<file path="src/rtl/nibble_cpu_pkg.sv">
// Shared constants, opcode encodings, fetch FSM states and the instruction-length decode
// for the nibble CPU.
package nibble_cpu_pkg;

  localparam int ADDR_W = 5;
  localparam int DATA_W = 8;

  localparam logic [3:0] OP_LDI     = 4'b0011;
  localparam logic [3:0] OP_ALU_IMM = 4'b0110;

  typedef enum logic [1:0] {
    FETCH_OP  = 2'd0,
    FETCH_IMM = 2'd1,
    HOLD      = 2'd2,
    HALTED    = 2'd3
  } fetch_state_t;

  // Unknown opcodes fall to the default arm, so they decode as single-byte
  function automatic logic is_two_byte(input logic [3:0] opcode);
    logic two_s;
    case (opcode)
      OP_LDI, OP_ALU_IMM: two_s = 1'b1;
      default:            two_s = 1'b0;
    endcase
    return two_s;
  endfunction

endpackage

</file>
<file path="src/rtl/instruction_fetch_unit_if.sv">
// Instruction hand-off channel between the fetch unit (master) and decode/execute (slave).
interface instruction_fetch_unit_if;
  import nibble_cpu_pkg::*;

  logic              instr_valid;
  logic              instr_ready;
  logic [3:0]        instr_opcode;
  logic [3:0]        instr_arg;
  logic [DATA_W-1:0] instr_imm;
  logic              instr_two_byte;
  logic [ADDR_W-1:0] instr_pc;

  modport master (
    output instr_valid, instr_opcode, instr_arg, instr_imm, instr_two_byte, instr_pc,
    input  instr_ready
  );

  modport slave (
    input  instr_valid, instr_opcode, instr_arg, instr_imm, instr_two_byte, instr_pc,
    output instr_ready
  );
endinterface

</file>
<file path="src/rtl/fetch_pc_counter.sv">
// Program counter: async reset to RESET_PC, redirect load beats increment, wraps modulo 2^ADDR_W.
module fetch_pc_counter #(
  parameter int                ADDR_W   = 5,
  parameter logic [ADDR_W-1:0] RESET_PC = {ADDR_W{1'b0}}
) (
  input  logic              clk,
  input  logic              rst_n,
  input  logic              load,
  input  logic [ADDR_W-1:0] load_addr,
  input  logic              inc,
  output logic [ADDR_W-1:0] pc
);

  logic [ADDR_W-1:0] pc_r;

  // PC register
  always_ff @(posedge clk or negedge rst_n) begin
    if (!rst_n) begin
      pc_r <= RESET_PC;
    end else if (load) begin
      pc_r <= load_addr;
    end else if (inc) begin
      pc_r <= pc_r + {{(ADDR_W-1){1'b0}}, 1'b1};
    end else begin
      pc_r <= pc_r;
    end
  end

  assign pc = pc_r;

endmodule

</file>
<file path="src/rtl/instruction_fetch_unit.sv">
// Fetches one- or two-byte instructions from the instruction ROM and hands them to decode.
// Optional macro INSTR_PREFETCH_EN lets HOLD capture the next opcode during a handshake.
module instruction_fetch_unit #(
  parameter int                ADDR_W   = nibble_cpu_pkg::ADDR_W,
  parameter int                DATA_W   = nibble_cpu_pkg::DATA_W,
  parameter logic [ADDR_W-1:0] RESET_PC = {ADDR_W{1'b0}}
) (
  input  logic                     clk,
  input  logic                     rst_n,
  output logic [ADDR_W-1:0]        imem_addr,
  input  logic [DATA_W-1:0]        imem_data,
  instruction_fetch_unit_if.master instr,
  input  logic                     redir_valid,
  input  logic [ADDR_W-1:0]        redir_addr,
  input  logic                     halt_req,
  output logic                     halted
);
  import nibble_cpu_pkg::*;

  fetch_state_t      state_r, state_nx_s;
  logic [ADDR_W-1:0] pc_s;
  logic              pc_load_s, pc_inc_s, cap_op_s, cap_imm_s;
  logic              valid_r, valid_nx_s, halted_r, halted_nx_s;
  logic [3:0]        opcode_r, arg_r;
  logic [DATA_W-1:0] imm_r;
  logic              two_byte_r;
  logic [ADDR_W-1:0] instr_pc_r;
  logic [3:0]        op_s, arg_s;
  logic              two_s;

  assign op_s  = imem_data[DATA_W-1:DATA_W-4];
  assign arg_s = imem_data[3:0];
  assign two_s = is_two_byte(op_s);

  fetch_pc_counter #(.ADDR_W(ADDR_W), .RESET_PC(RESET_PC)) u_pc (
    .clk       (clk),
    .rst_n     (rst_n),
    .load      (pc_load_s),
    .load_addr (redir_addr),
    .inc       (pc_inc_s),
    .pc        (pc_s)
  );

  // Next-state and datapath enables; a redirect outranks everything outside HALTED
  always_comb begin
    state_nx_s  = state_r;
    pc_load_s   = 1'b0;
    pc_inc_s    = 1'b0;
    cap_op_s    = 1'b0;
    cap_imm_s   = 1'b0;
    valid_nx_s  = valid_r;
    halted_nx_s = halted_r;
    if (redir_valid) begin
      pc_load_s   = 1'b1;
      state_nx_s  = FETCH_OP;
      valid_nx_s  = 1'b0;
      halted_nx_s = 1'b0;
    end else begin
      case (state_r)
        FETCH_OP: begin
          if (halt_req) begin
            state_nx_s  = HALTED;
            halted_nx_s = 1'b1;
            valid_nx_s  = 1'b0;
          end else begin
            cap_op_s   = 1'b1;
            pc_inc_s   = 1'b1;
            state_nx_s = two_s ? FETCH_IMM : HOLD;
            valid_nx_s = !two_s;
          end
        end
        FETCH_IMM: begin
          cap_imm_s  = 1'b1;
          pc_inc_s   = 1'b1;
          state_nx_s = HOLD;
          valid_nx_s = 1'b1;
        end
        HOLD: begin
          if (instr.instr_ready) begin
`ifdef INSTR_PREFETCH_EN
            if (halt_req) begin
              state_nx_s  = HALTED;
              halted_nx_s = 1'b1;
              valid_nx_s  = 1'b0;
            end else begin
              // A prefetched two-byte opcode is not offered until its immediate arrives
              cap_op_s   = 1'b1;
              pc_inc_s   = 1'b1;
              state_nx_s = two_s ? FETCH_IMM : HOLD;
              valid_nx_s = !two_s;
            end
`else
            state_nx_s = FETCH_OP;
            valid_nx_s = 1'b0;
`endif
          end else begin
            state_nx_s = HOLD;
          end
        end
        HALTED: begin
          state_nx_s = HALTED;
        end
        default: begin
          state_nx_s  = FETCH_OP;
          valid_nx_s  = 1'b0;
          halted_nx_s = 1'b0;
        end
      endcase
    end
  end

  // State and registered instruction outputs
  always_ff @(posedge clk or negedge rst_n) begin
    if (!rst_n) begin
      state_r    <= FETCH_OP;
      valid_r    <= 1'b0;
      halted_r   <= 1'b0;
      opcode_r   <= 4'h0;
      arg_r      <= 4'h0;
      imm_r      <= {DATA_W{1'b0}};
      two_byte_r <= 1'b0;
      instr_pc_r <= {ADDR_W{1'b0}};
    end else begin
      state_r  <= state_nx_s;
      valid_r  <= valid_nx_s;
      halted_r <= halted_nx_s;
      if (cap_op_s) begin
        opcode_r   <= op_s;
        arg_r      <= arg_s;
        two_byte_r <= two_s;
        instr_pc_r <= pc_s;
        imm_r      <= {DATA_W{1'b0}};
      end else if (cap_imm_s) begin
        imm_r <= imem_data;
      end else begin
        imm_r <= imm_r;
      end
    end
  end

  assign imem_addr            = pc_s;
  assign halted               = halted_r;
  assign instr.instr_valid    = valid_r;
  assign instr.instr_opcode   = opcode_r;
  assign instr.instr_arg      = arg_r;
  assign instr.instr_imm      = imm_r;
  assign instr.instr_two_byte = two_byte_r;
  assign instr.instr_pc       = instr_pc_r;

endmodule

</file>
<file path="src/flat_wrapper.sv">
// flat-port wrapper written by rule: the top's interface ports become plain ports
module instruction_fetch_unit_flat import nibble_cpu_pkg::*;
#(
  parameter int                ADDR_W   = nibble_cpu_pkg::ADDR_W,
  parameter int                DATA_W   = nibble_cpu_pkg::DATA_W,
  parameter logic [ADDR_W-1:0] RESET_PC = {ADDR_W{1'b0}}
)
  (clk, rst_n, imem_addr, imem_data, redir_valid, redir_addr, halt_req, halted, instr_instr_valid, instr_instr_opcode, instr_instr_arg, instr_instr_imm, instr_instr_two_byte, instr_instr_pc, instr_instr_ready);
  instruction_fetch_unit_if instr_i ();
  input  logic clk;
  input  logic rst_n;
  output logic [ADDR_W-1:0] imem_addr;
  input  logic [DATA_W-1:0] imem_data;
  input  logic redir_valid;
  input  logic [ADDR_W-1:0] redir_addr;
  input  logic halt_req;
  output logic halted;
  output wire logic [$bits(instr_i.instr_valid)-1:0] instr_instr_valid;
  output wire logic [$bits(instr_i.instr_opcode)-1:0] instr_instr_opcode;
  output wire logic [$bits(instr_i.instr_arg)-1:0] instr_instr_arg;
  output wire logic [$bits(instr_i.instr_imm)-1:0] instr_instr_imm;
  output wire logic [$bits(instr_i.instr_two_byte)-1:0] instr_instr_two_byte;
  output wire logic [$bits(instr_i.instr_pc)-1:0] instr_instr_pc;
  input wire logic [$bits(instr_i.instr_ready)-1:0] instr_instr_ready;
  assign instr_instr_valid = instr_i.instr_valid;
  assign instr_instr_opcode = instr_i.instr_opcode;
  assign instr_instr_arg = instr_i.instr_arg;
  assign instr_instr_imm = instr_i.instr_imm;
  assign instr_instr_two_byte = instr_i.instr_two_byte;
  assign instr_instr_pc = instr_i.instr_pc;
  assign instr_i.instr_ready = instr_instr_ready;
  instruction_fetch_unit #(.ADDR_W(ADDR_W), .DATA_W(DATA_W), .RESET_PC(RESET_PC)) u_core (.clk(clk), .rst_n(rst_n), .imem_addr(imem_addr), .imem_data(imem_data), .instr(instr_i), .redir_valid(redir_valid), .redir_addr(redir_addr), .halt_req(halt_req), .halted(halted));
endmodule
</file>
<file path="config.mk">
export PLATFORM = ihp-sg13g2
export DESIGN_NAME = instruction_fetch_unit_flat
export DESIGN_NICKNAME = d
export VERILOG_FILES = /design/src/rtl/nibble_cpu_pkg.sv /design/src/rtl/instruction_fetch_unit_if.sv /design/src/rtl/fetch_pc_counter.sv /design/src/rtl/instruction_fetch_unit.sv /design/src/flat_wrapper.sv
export SDC_FILE = /design/constraint.sdc
export NUM_CORES = 1
export LEC_CHECK = 0
export CORE_MARGIN = 20
export CORE_UTILIZATION = 55
export CTS_CLUSTER_DIAMETER = 150
export CTS_CLUSTER_SIZE = 5
export DETAILED_ROUTE_END_ITERATION = 7
export DONT_BUFFER_PORTS = 1
export GPL_TIMING_DRIVEN = 1
export MAX_ROUTING_LAYER = Metal4
export PLACE_DENSITY_LB_ADDON = 0.05
export SLEW_MARGIN = 40
export SYNTH_ARGS = -nofsm -noshare
export SYNTH_HDL_FRONTEND = slang
export SYNTH_HIERARCHICAL = 1
export SYNTH_SLANG_ARGS = --single-unit
</file>
<file path="constraint.sdc">
create_clock -name clk -period 1.64 [get_ports clk]
set_input_delay 0.41 -clock clk [delete_from_list [all_inputs] [get_ports clk]]
set_output_delay 0.41 -clock clk [all_outputs]
set_load 0.05 [all_outputs]
</file>
* Word-level counts from Yosys, hierarchy flattened
Cells that the tools add are included.
Storage, ports and cells: memories 0, RAM bits 0, input port bits 18, bits in latches 0, output and inout port bits 29, ROM bits 0, word-level logic and storage cells 51, register bits 31
Cells by class: reduce and logical (&&, ||, !) cells 10, div/mod/pow operators 0, multipliers 0, magnitude comparators 0, add/subtract/negate cells 1, multiplexer cells 25, shifts and indexed selects 0, equality and inequality tests 6, bitwise logic cells 0
Operators with widths (number):
- 8-bit two-way mux | 2
- 1-bit two-way mux | 14
- 5-bit two-way mux | 2
- 2-bit two-way mux | 4
- 2-bit one-hot mux with 4 select lines | 1
- 2-bit nonzero test | 4
- 5-bit by 1-bit adder with 5-bit output (second input constant) | 1
- 2-bit equality test (second input constant) | 2
- 4-bit by 2-bit equality test with 1-bit output (second input constant) | 1
- 4-bit by 3-bit equality test with 1-bit output (second input constant) | 1
- 2-bit AND reduction | 2
- 4-bit nonzero test | 1
- 3-bit != test (second input constant) | 1
- 1-bit one-hot mux with 3 select lines | 1
- 2-bit by 1-bit equality test with 1-bit output (second input constant) | 1
- 2-bit zero test | 1
- 1-bit one-hot mux with 2 select lines | 1
- 2-bit OR reduction | 1
- 1-bit zero test | 1

* Logic depth before layout (Yosys ltp)
Gate-level depths: netlist of run 1.
depth after elaboration 7, gate-level depth with buffers 7, mapped depth without buffers 5

* Hierarchy
Netlist of run 1, hierarchy kept.
Modules (own cells, without submodules):
- instruction_fetch_unit | sequential area each 1273.7 um^2, times used 1, area each 2048.5 um^2, cells each 95
- fetch_pc_counter | sequential area each 244.9 um^2, times used 1, area each 462.6 um^2, cells each 27

* Worst setup path after synthesis of run 1
No wires, ideal clock.
path kind input-to-reg, start point input redir_valid, end point register u_core.u_pc.pc_r[4], in the netlist u_core/u_pc/pc[4], data arrival time 1.197 ns, data required time 1.518 ns, setup slack 0.321 ns, setup time 0.122 ns, cell stages on the path 6, path through nor2_2 -> nor2b_1 -> buf_2 -> nand4_1 -> or4_1 -> nand3_1
Between the ends: cells in the longest elaborated chain, start to end 2, elaborated cells between the ends (all ways) 4, classes of those cells mux (3); reduce/logical (1)
Ends and longest elaborated chain:
- start: declaration | line flat_wrapper.sv:14 | input logic redir_valid;
- 1-bit two-way mux | line instruction_fetch_unit.sv:53 | if (redir_valid) begin
- via u_core.pc_inc_s | line instruction_fetch_unit.sv:22 | logic pc_load_s, pc_inc_s, cap_op_s, cap_imm_s;
- 2-bit nonzero test (no line)
- end signal: assignment | line fetch_pc_counter.sv:21 | pc_r <= load_addr;
- end signal: assignment | line fetch_pc_counter.sv:23 | pc_r <= pc_r + {{(ADDR_W-1){1'b0}}, 1'b1};
- end signal: assignment | line fetch_pc_counter.sv:25 | pc_r <= pc_r;
- end: declaration | line fetch_pc_counter.sv:14 | logic [ADDR_W-1:0] pc_r;
The timed path passes the listed nets, and every way through them passes these cells. A chain may end at the register's enable or synchronous reset.

* Final worst setup path of run 1
start point register u_core.u_pc.pc_r[0], in the netlist u_core/u_pc/pc[0], end point output imem_addr[0]
RTL lines:
- end: declaration | line flat_wrapper.sv:12 | output logic [ADDR_W-1:0] imem_addr;
No word-level cell between the ends.

==> out/results.ini, run 1 <==
[cts]
holdBufCountCts=0
cts_root_buf=buf_2
numCtsBuffers=9
cts_tree=built
cts_sinks=31
clkTransAtPathRegs_ps=50
clock_path_buffers=2
worstSkewPairLatency_ps=230
postCtsSetupRepairBufs=0
htreeDepth=3
cts_resized=0

[cells_and_area]
nets=153
multiInputGateArea_sq_um=840
regArea_sq_um=1520
syn_to_final_growth_pct=2.67
final_util=0.597
final_cells=134
fillCellCount=225
layout-drive-gt1-share=0.179
antenna_cells=0

[worst_hold_path]
hold_path_end=u_core/halted$_DFFE_PN0P_
hp-start=redir_valid
hold_path_class=primary input to register
holdPathStages=1

[global_routing]
grtUsageTotal=0.0808
grt_pass1_wl_microns=6600
antenna_found_initial=0
grt_max_degree=32
grt_overflow=0
first_global_vias=992

[die]
die_w_microns=108
pin_count=47
die_y_microns=108
row_count=17
start_util=0.582
num_tap_cells=0
coreArea_sq_um=4320
die-area_sq_um=11600

[yosys]
synth-seq-cells=31
synth_fp_nets=140
ys_seq_area_frac=0.605
ys_warn_count=5
synth_area_leaders=dfrbpq_1 (60%), mux2_2 (10%), nand3_1 (5.4%)
synthDistinctLibCells=24
synth_top_area_share=0.605
synth_area_leader_cell=dfrbpq_1
ys.flop_type=dfrbpq_1
syn-instance-count=122
synth_area_sq_um=2510
postSynthAreaPerCell_sq_um=20.6
synth.most_common_cell=dfrbpq_1
post_synth_most_frequent_cells=dfrbpq_1 (31), inv_1 (15), nand3_1 (15)

[setup_path]
crit_family=buffers and inverters
crit_required_ps=1230
reg2reg_from=u_core/state_r[1]$_DFF_PN0_
r2r_setup_slack_ps=530
worstSetupPathType=register to primary output
critPathArrivalTime_ps=710
reg2reg_to=u_core/u_pc/pc[2]$_DFFE_PN0P_
critPathLaunchType=register
crit_chain=buf_1
slowest_stage=buf_1
cp_max_fo=5
end_kind=primary output
rr_worst_depth=6
crit_buf_inv=1
cpPeakStageDelay_ps=240

[timing]
fin_ws_ps=523
hold_violations=0
slew_headroom=0.873
fmax_ghz=0.895
final-max-slew-violation-count=0
drv_fanout=0
period_needed_ps=1120
post-route-period-util=0.681
rsz0062_at_grt=no
tns_ps=0
finClkSkew_ps=5.75
finalSetupViolCount=0
worstMarginPinSlew_ps=320

[routing]
drc_errors=0
drt_iter0_markers=38
vias=890
routedWlPerCell_microns=33.4
wl_microns=4470
postRouteAntennaNets=0
first_pass_iters=4
vias_per_cell=6.64

[outcome]
run_status=completed

[placed_design]
placedCellCount=124
place_hpwl_microns=3380
place_ws_ps=395
gp_congestion=0.654
io_buffers=0

[power]
leakage_nw=120
p_per_area_nw_per_um2=750
vdd_drop_max_mv=3.66

[job]
max_cap_viol_count=0

[registers in the layout, indices dropped and copies added, names as in the netlist]
signal,count
u_core/halted,1
u_core/instr.instr_arg,4
u_core/instr.instr_imm,8
u_core/instr.instr_opcode,4
u_core/instr.instr_pc,5
u_core/instr.instr_two_byte,1
u_core/instr.instr_valid,1
u_core/state_r,2
u_core/u_pc/pc,5
[worst max-delay path by stage]
stage                                   from                                    to  slack [ps]  cells after the start
2_1_floorplan                    redir_valid         u_core/u_pc/pc[4]$_DFFE_PN0P_         320                      6
3_3_place_gp                        halt_req  u_core/instr.instr_valid$_DFFE_PN0P_         450                      5
3_5_place_dp                     redir_valid         u_core/u_pc/pc[2]$_DFFE_PN0P_         400                      6
4_1_cts        u_core/u_pc/pc[0]$_DFFE_PN0P_                          imem_addr[0]         500                      1
5_1_grt          u_core/state_r[1]$_DFF_PN0_  u_core/instr.instr_valid$_DFFE_PN0P_         450                      5
6_report       u_core/u_pc/pc[0]$_DFFE_PN0P_                          imem_addr[0]         520                      1
[layer usage]
metal | wire length (microns) | up-vias | track usage
Metal1 | - | 462 | -
Metal2 | 2260 | 418 | 0.133
Metal3 | 2150 | 10 | 0.101
Metal4 | 59 | 0 | 0.00130
Metal5 | 0 | - | -
[kinds of logic after synthesis]
family                    synth area share
AOI/OAI and AO/OA                   0.0657
xor gates and xnor gates            0.0289
buffers and inverters               0.0607
DFF                                  0.605
muxes                                0.103
and+or+nand+nor                      0.137
[where the power goes]
| part | switching (mW) | internal, mW |
|---|---|---|
| clock network | 0.157 | 0.109 |
| logic | 0.0584 | 0.0963 |
| registers | 0.305 | 1.21 |
| total | 0.521 | 1.41 |
[placed cells by master (no fill, tap or decap), drive strengths merged]
| master | n |
|---|---|
| a21o | 1 |
| a21oi | 1 |
| a221oi | 1 |
| a22oi | 1 |
| and3 | 1 |
| buf | 16 |
| dfrbpq | 31 |
| inv | 16 |
| mux2 | 13 |
| nand2 | 6 |
| nand2b | 1 |
| nand3 | 15 |
| nand3b | 1 |
| nand4 | 3 |
| nor2 | 4 |
| nor2b | 3 |
| nor4 | 1 |
| o21ai | 13 |
| or4 | 1 |
| xnor2 | 2 |
| xor2 | 3 |
[metrics by stage]
| stage | hold slack, ps | cell area [sq um] | total power, mW |
|---|---|---|---|
| global placement | 339 | 2490 | 1.69 |
| finish | 230 | 2580 | 1.93 |
| global route | 197 | 2580 | 2.01 |
| detailed placement | 348 | 2490 | 1.69 |
| CTS | 219 | 2580 | 1.96 |
| floorplan | 372 | 2510 | 1.64 |
[cell type report]
class / instances / share of cell area
flip-flops and latches: 31 / 0.589
multi-input cells: 71 / 0.326
clock buffers: 9 / 0.0317
inverters: 15 / 0.0317
repair buffers: 7 / 0.0197
clock inverters: 1 / 0.00211
Power figures use the tool's default switching activity.
==> run 2: changes to the inputs <==
--- a/config.mk
+++ b/config.mk
@@ -5,6 +5,7 @@
 export SDC_FILE = /design/constraint.sdc
 export NUM_CORES = 1
 export LEC_CHECK = 0
+export ABC_AREA = 1
 export CORE_MARGIN = 20
 export CORE_UTILIZATION = 55
 export CTS_CLUSTER_DIAMETER = 150
==> constraint.sdc (replaced) <==
create_clock -name clk -period 1.13 [get_ports clk]
set_input_delay 0.2825 -clock clk [delete_from_list [all_inputs] [get_ports clk]]
set_output_delay 0.2825 -clock clk [all_outputs]
set_load 0.05 [all_outputs]
==> out/results.ini, run 2 <==
[outcome]
run_status=completed  ; unchanged

[yosys]
synth.most_common_cell=inv_1  ; was dfrbpq_1
postSynthAreaPerCell_sq_um=16.5  ; was 20.6 sq um
ys.flop_type=dfrbpq_1  ; unchanged
ys_warn_count=5  ; unchanged
synthDistinctLibCells=19  ; was 24
synth_area_sq_um=2570  ; was 2510 sq um
ys_seq_area_frac=0.591  ; was 0.605
synth_area_leader_cell=dfrbpq_1  ; unchanged
synth_fp_nets=174  ; was 140
synth_top_area_share=0.591  ; was 0.605
post_synth_most_frequent_cells=inv_1 (32), dfrbpq_1 (31), a21oi_1 (23)  ; was dfrbpq_1 (31), inv_1 (15), nand3_1 (15)
syn-instance-count=156  ; was 122
synth-seq-cells=31  ; unchanged
synth_area_leaders=dfrbpq_1 (59%), a21oi_1 (8.1%), inv_1 (6.8%)  ; was dfrbpq_1 (60%), mux2_2 (10%), nand3_1 (5.4%)

[power]
vdd_drop_max_mv=6.53  ; was 3.66 mV
leakage_nw=114  ; was 120 nW
p_int_mw=2.07  ; was 1.41 mW
pwr-share-clk=0.132  ; was 0.137
seqPwrFrac=0.777  ; was 0.783
swShare=0.302  ; was 0.269
p_sw_uw=896  ; was 521 uW
comb_power_share=0.091  ; was 0.080
p_per_area_nw_per_um2=1100  ; was 750 nW/um^2

[cts]
worstSkewPairLatency_ps=230  ; about the same
numCtsBuffers=9  ; unchanged
holdBufCountCts=0  ; unchanged
cts_tree=built  ; unchanged
cts_resized=0  ; unchanged
cts_root_buf=buf_2  ; unchanged
cts_sinks=31  ; unchanged
postCtsSetupRepairBufs=0  ; unchanged
clock_path_buffers=2  ; unchanged
clkTransAtPathRegs_ps=50  ; about the same
htreeDepth=3  ; unchanged

[routing]
vias_per_cell=5.85  ; was 6.64
drt_iter0_markers=34  ; was 38
postRouteAntennaNets=0  ; unchanged
routedWlPerCell_microns=26.1  ; was 33.4 microns
wl_metal3_microns=2110  ; was 2150 microns
wl_microns=4570  ; was 4470 microns
vias=1024  ; was 890
first_pass_iters=4  ; unchanged
routed-wl-metal4_microns=17  ; was 59 microns
highest_layer=Metal4  ; unchanged
drc_errors=0  ; unchanged
route.layer.metal2.wl_microns=2450  ; was 2260 microns

[global_routing]
antenna_found_initial=0  ; unchanged
grt_pass1_wl_microns=7110  ; was 6600 microns
grtUsageTotal=0.0796  ; was 0.0808
grt_max_degree=32  ; unchanged
grt_overflow=0  ; unchanged
first_global_vias=1079  ; was 992

[placed_design]
gp_congestion=0.649  ; was 0.654
io_buffers=0  ; unchanged
place_hpwl_microns=3560  ; was 3380 microns
dpl-instance-area_sq_um=2610  ; was 2490 sq um

[timing]
finClkSkew_ps=5.83  ; was 5.75 ps
whs_ps=101  ; was 230 ps
rsz0062_at_grt=no  ; unchanged
slew_headroom=0.867  ; was 0.873
period_needed_ps=995
hold_violations=0  ; unchanged
drv_fanout=0  ; unchanged
post-route-period-util=0.881
final-max-slew-violation-count=0  ; unchanged
worstMarginPinSlew_ps=334  ; was 320 ps
finalSetupViolCount=0  ; unchanged
tns_ps=0  ; unchanged
fmax_ghz=1.00

[setup_path]
r2r_setup_slack_ps=130  ; was 530 ps
reg2reg_to=u_core/instr.instr_imm[3]$_DFFE_PN0P_  ; was u_core/u_pc/pc[2]$_DFFE_PN0P_
critPathLaunchType=register  ; unchanged
rr_worst_depth=5  ; was 6
critPathArrivalTime_ps=1100  ; was 710 ps
end_kind=register  ; was primary output
worstSetupPathType=register to register  ; was register to primary output
cp_max_fo=8  ; was 5
crit_required_ps=1240  ; was 1230 ps
reg2reg_from=u_core/state_r[0]$_DFF_PN0_  ; was u_core/state_r[1]$_DFF_PN0_

[die]
pin_count=47  ; unchanged
die-area_sq_um=11700  ; was 11,600 sq um
coreArea_sq_um=4380  ; was 4320 sq um
row_count=17  ; unchanged
num_tap_cells=0  ; unchanged
die_y_microns=108  ; about the same
die_w_microns=108  ; about the same
start_util=0.587  ; was 0.582

[worst_hold_path]
hold_path_class=primary input to register  ; unchanged
hp-start=redir_valid  ; unchanged
hold_path_end=u_core/halted$_DFFE_PN0P_  ; unchanged
holdPathStages=1  ; unchanged

[cells_and_area]
antenna_cells=0  ; unchanged
final_common_cell=inv_1  ; was dfrbpq_1
syn_to_final_growth_pct=4.87  ; was 2.67%
final_util=0.615  ; was 0.597
largest_reg_flops=8  ; unchanged
finish.instance_area_sq_um=2690  ; was 2580 sq um
mostFrequentLayoutCells=inv_1 (33), dfrbpq_1 (31), a21oi_1 (23), o21ai_1 (17), nand2_1 (15)  ; was dfrbpq_1 (31), inv_1 (16), nand3_1 (15), mux2_2 (13), o21ai_1 (13)
nets=194  ; was 153
layout-drive-gt1-share=0.143  ; was 0.179

[job]
max_cap_viol_count=0  ; unchanged

==> run 2: cell count changes after synthesis, moves of 3 or more <==
| cell | delta |
|---|---|
| inv_1 | +17 |
| nor2_1 | +5 |
| nand3_1 | -13 |
| nor3_1 | +3 |
| mux2_2 | -13 |
| nand2_2 | +9 |
| o21ai_1 | +4 |
| a21oi_1 | +22 |
| nand2_1 | +9 |
==> run 2: kinds of logic after synthesis <==
logic type / synth area share
buffers and inverters: 0.0925
AOI/OAI and AO/OA: 0.154
xor gates and xnor gates: 0.0169
and+or+nand+nor: 0.145
DFF: 0.591
==> run 2: metal layers <==
layer / GRT usage / vias to the layer above
Metal5: - / -
Metal4: 0 / 0
Metal3: 0.0912 / 10
Metal2: 0.144 / 460
Metal1: - / 554
==> run 2: how the worst max path moves through the flow <==
| stage | slack (ps) | endpoint | from | cells past startpoint |
|---|---|---|---|---|
| after floorplan | 160 | u_core/u_pc/pc[4]$_DFFE_PN0P_ | redir_valid | 8 |
| after global placement | 150 | u_core/instr.instr_imm[1]$_DFFE_PN0P_ | halt_req | 6 |
| after detailed placement | 90 | u_core/instr.instr_imm[3]$_DFFE_PN0P_ | halt_req | 6 |
| after CTS | 130 | imem_addr[0] | u_core/u_pc/pc[0]$_DFFE_PN0P_ | 1 |
| after global routing | 10 | u_core/instr.instr_imm[1]$_DFFE_PN0P_ | u_core/state_r[0]$_DFF_PN0_ | 5 |
| final | 130 | u_core/instr.instr_imm[3]$_DFFE_PN0P_ | u_core/state_r[0]$_DFF_PN0_ | 5 |
==> run 2: worst max-delay path, cell delays in order, from the launching register on <==
cell and delay, ps:
dfrbpq_1 240, o21ai_1 140, buf_1 160, buf_1 180, a21oi_1 70, a21oi_1 80
==> run 2: final cells by class <==
type                            instances  area [sq um]
Multi-Input combinational cell         89           813
Inverter                               32           174
Sequential cell                        31          1520
Timing Repair Buffer                   13           102
Fill cell                             239          1690
Clock buffer                            9          81.6
Clock inverter                          1          5.44
==> run 2: per-stage QoR <==
| stage | instances | power (mW) | setup slack [ps] |
|---|---|---|---|
| floorplan | 156 | 2.51 | 158 |
| detailed placement | 165 | 2.62 | 94.5 |
| global placement | 165 | 2.60 | 148 |
| CTS | 175 | 3.01 | 133 |
| finish | 175 | 2.97 | 135 |
| global route | 175 | 3.10 | 10.8 |
==> run 2: power by group through the flow <==
stage	registers (mW)	logic [mW]	clock network, mW
after global placement	2.34	0.259	0
after CTS	2.33	0.273	0.408
after detailed placement	2.34	0.271	0
final	2.31	0.272	0.391
after floorplan	2.31	0.197	0
after global routing	2.34	0.312	0.450
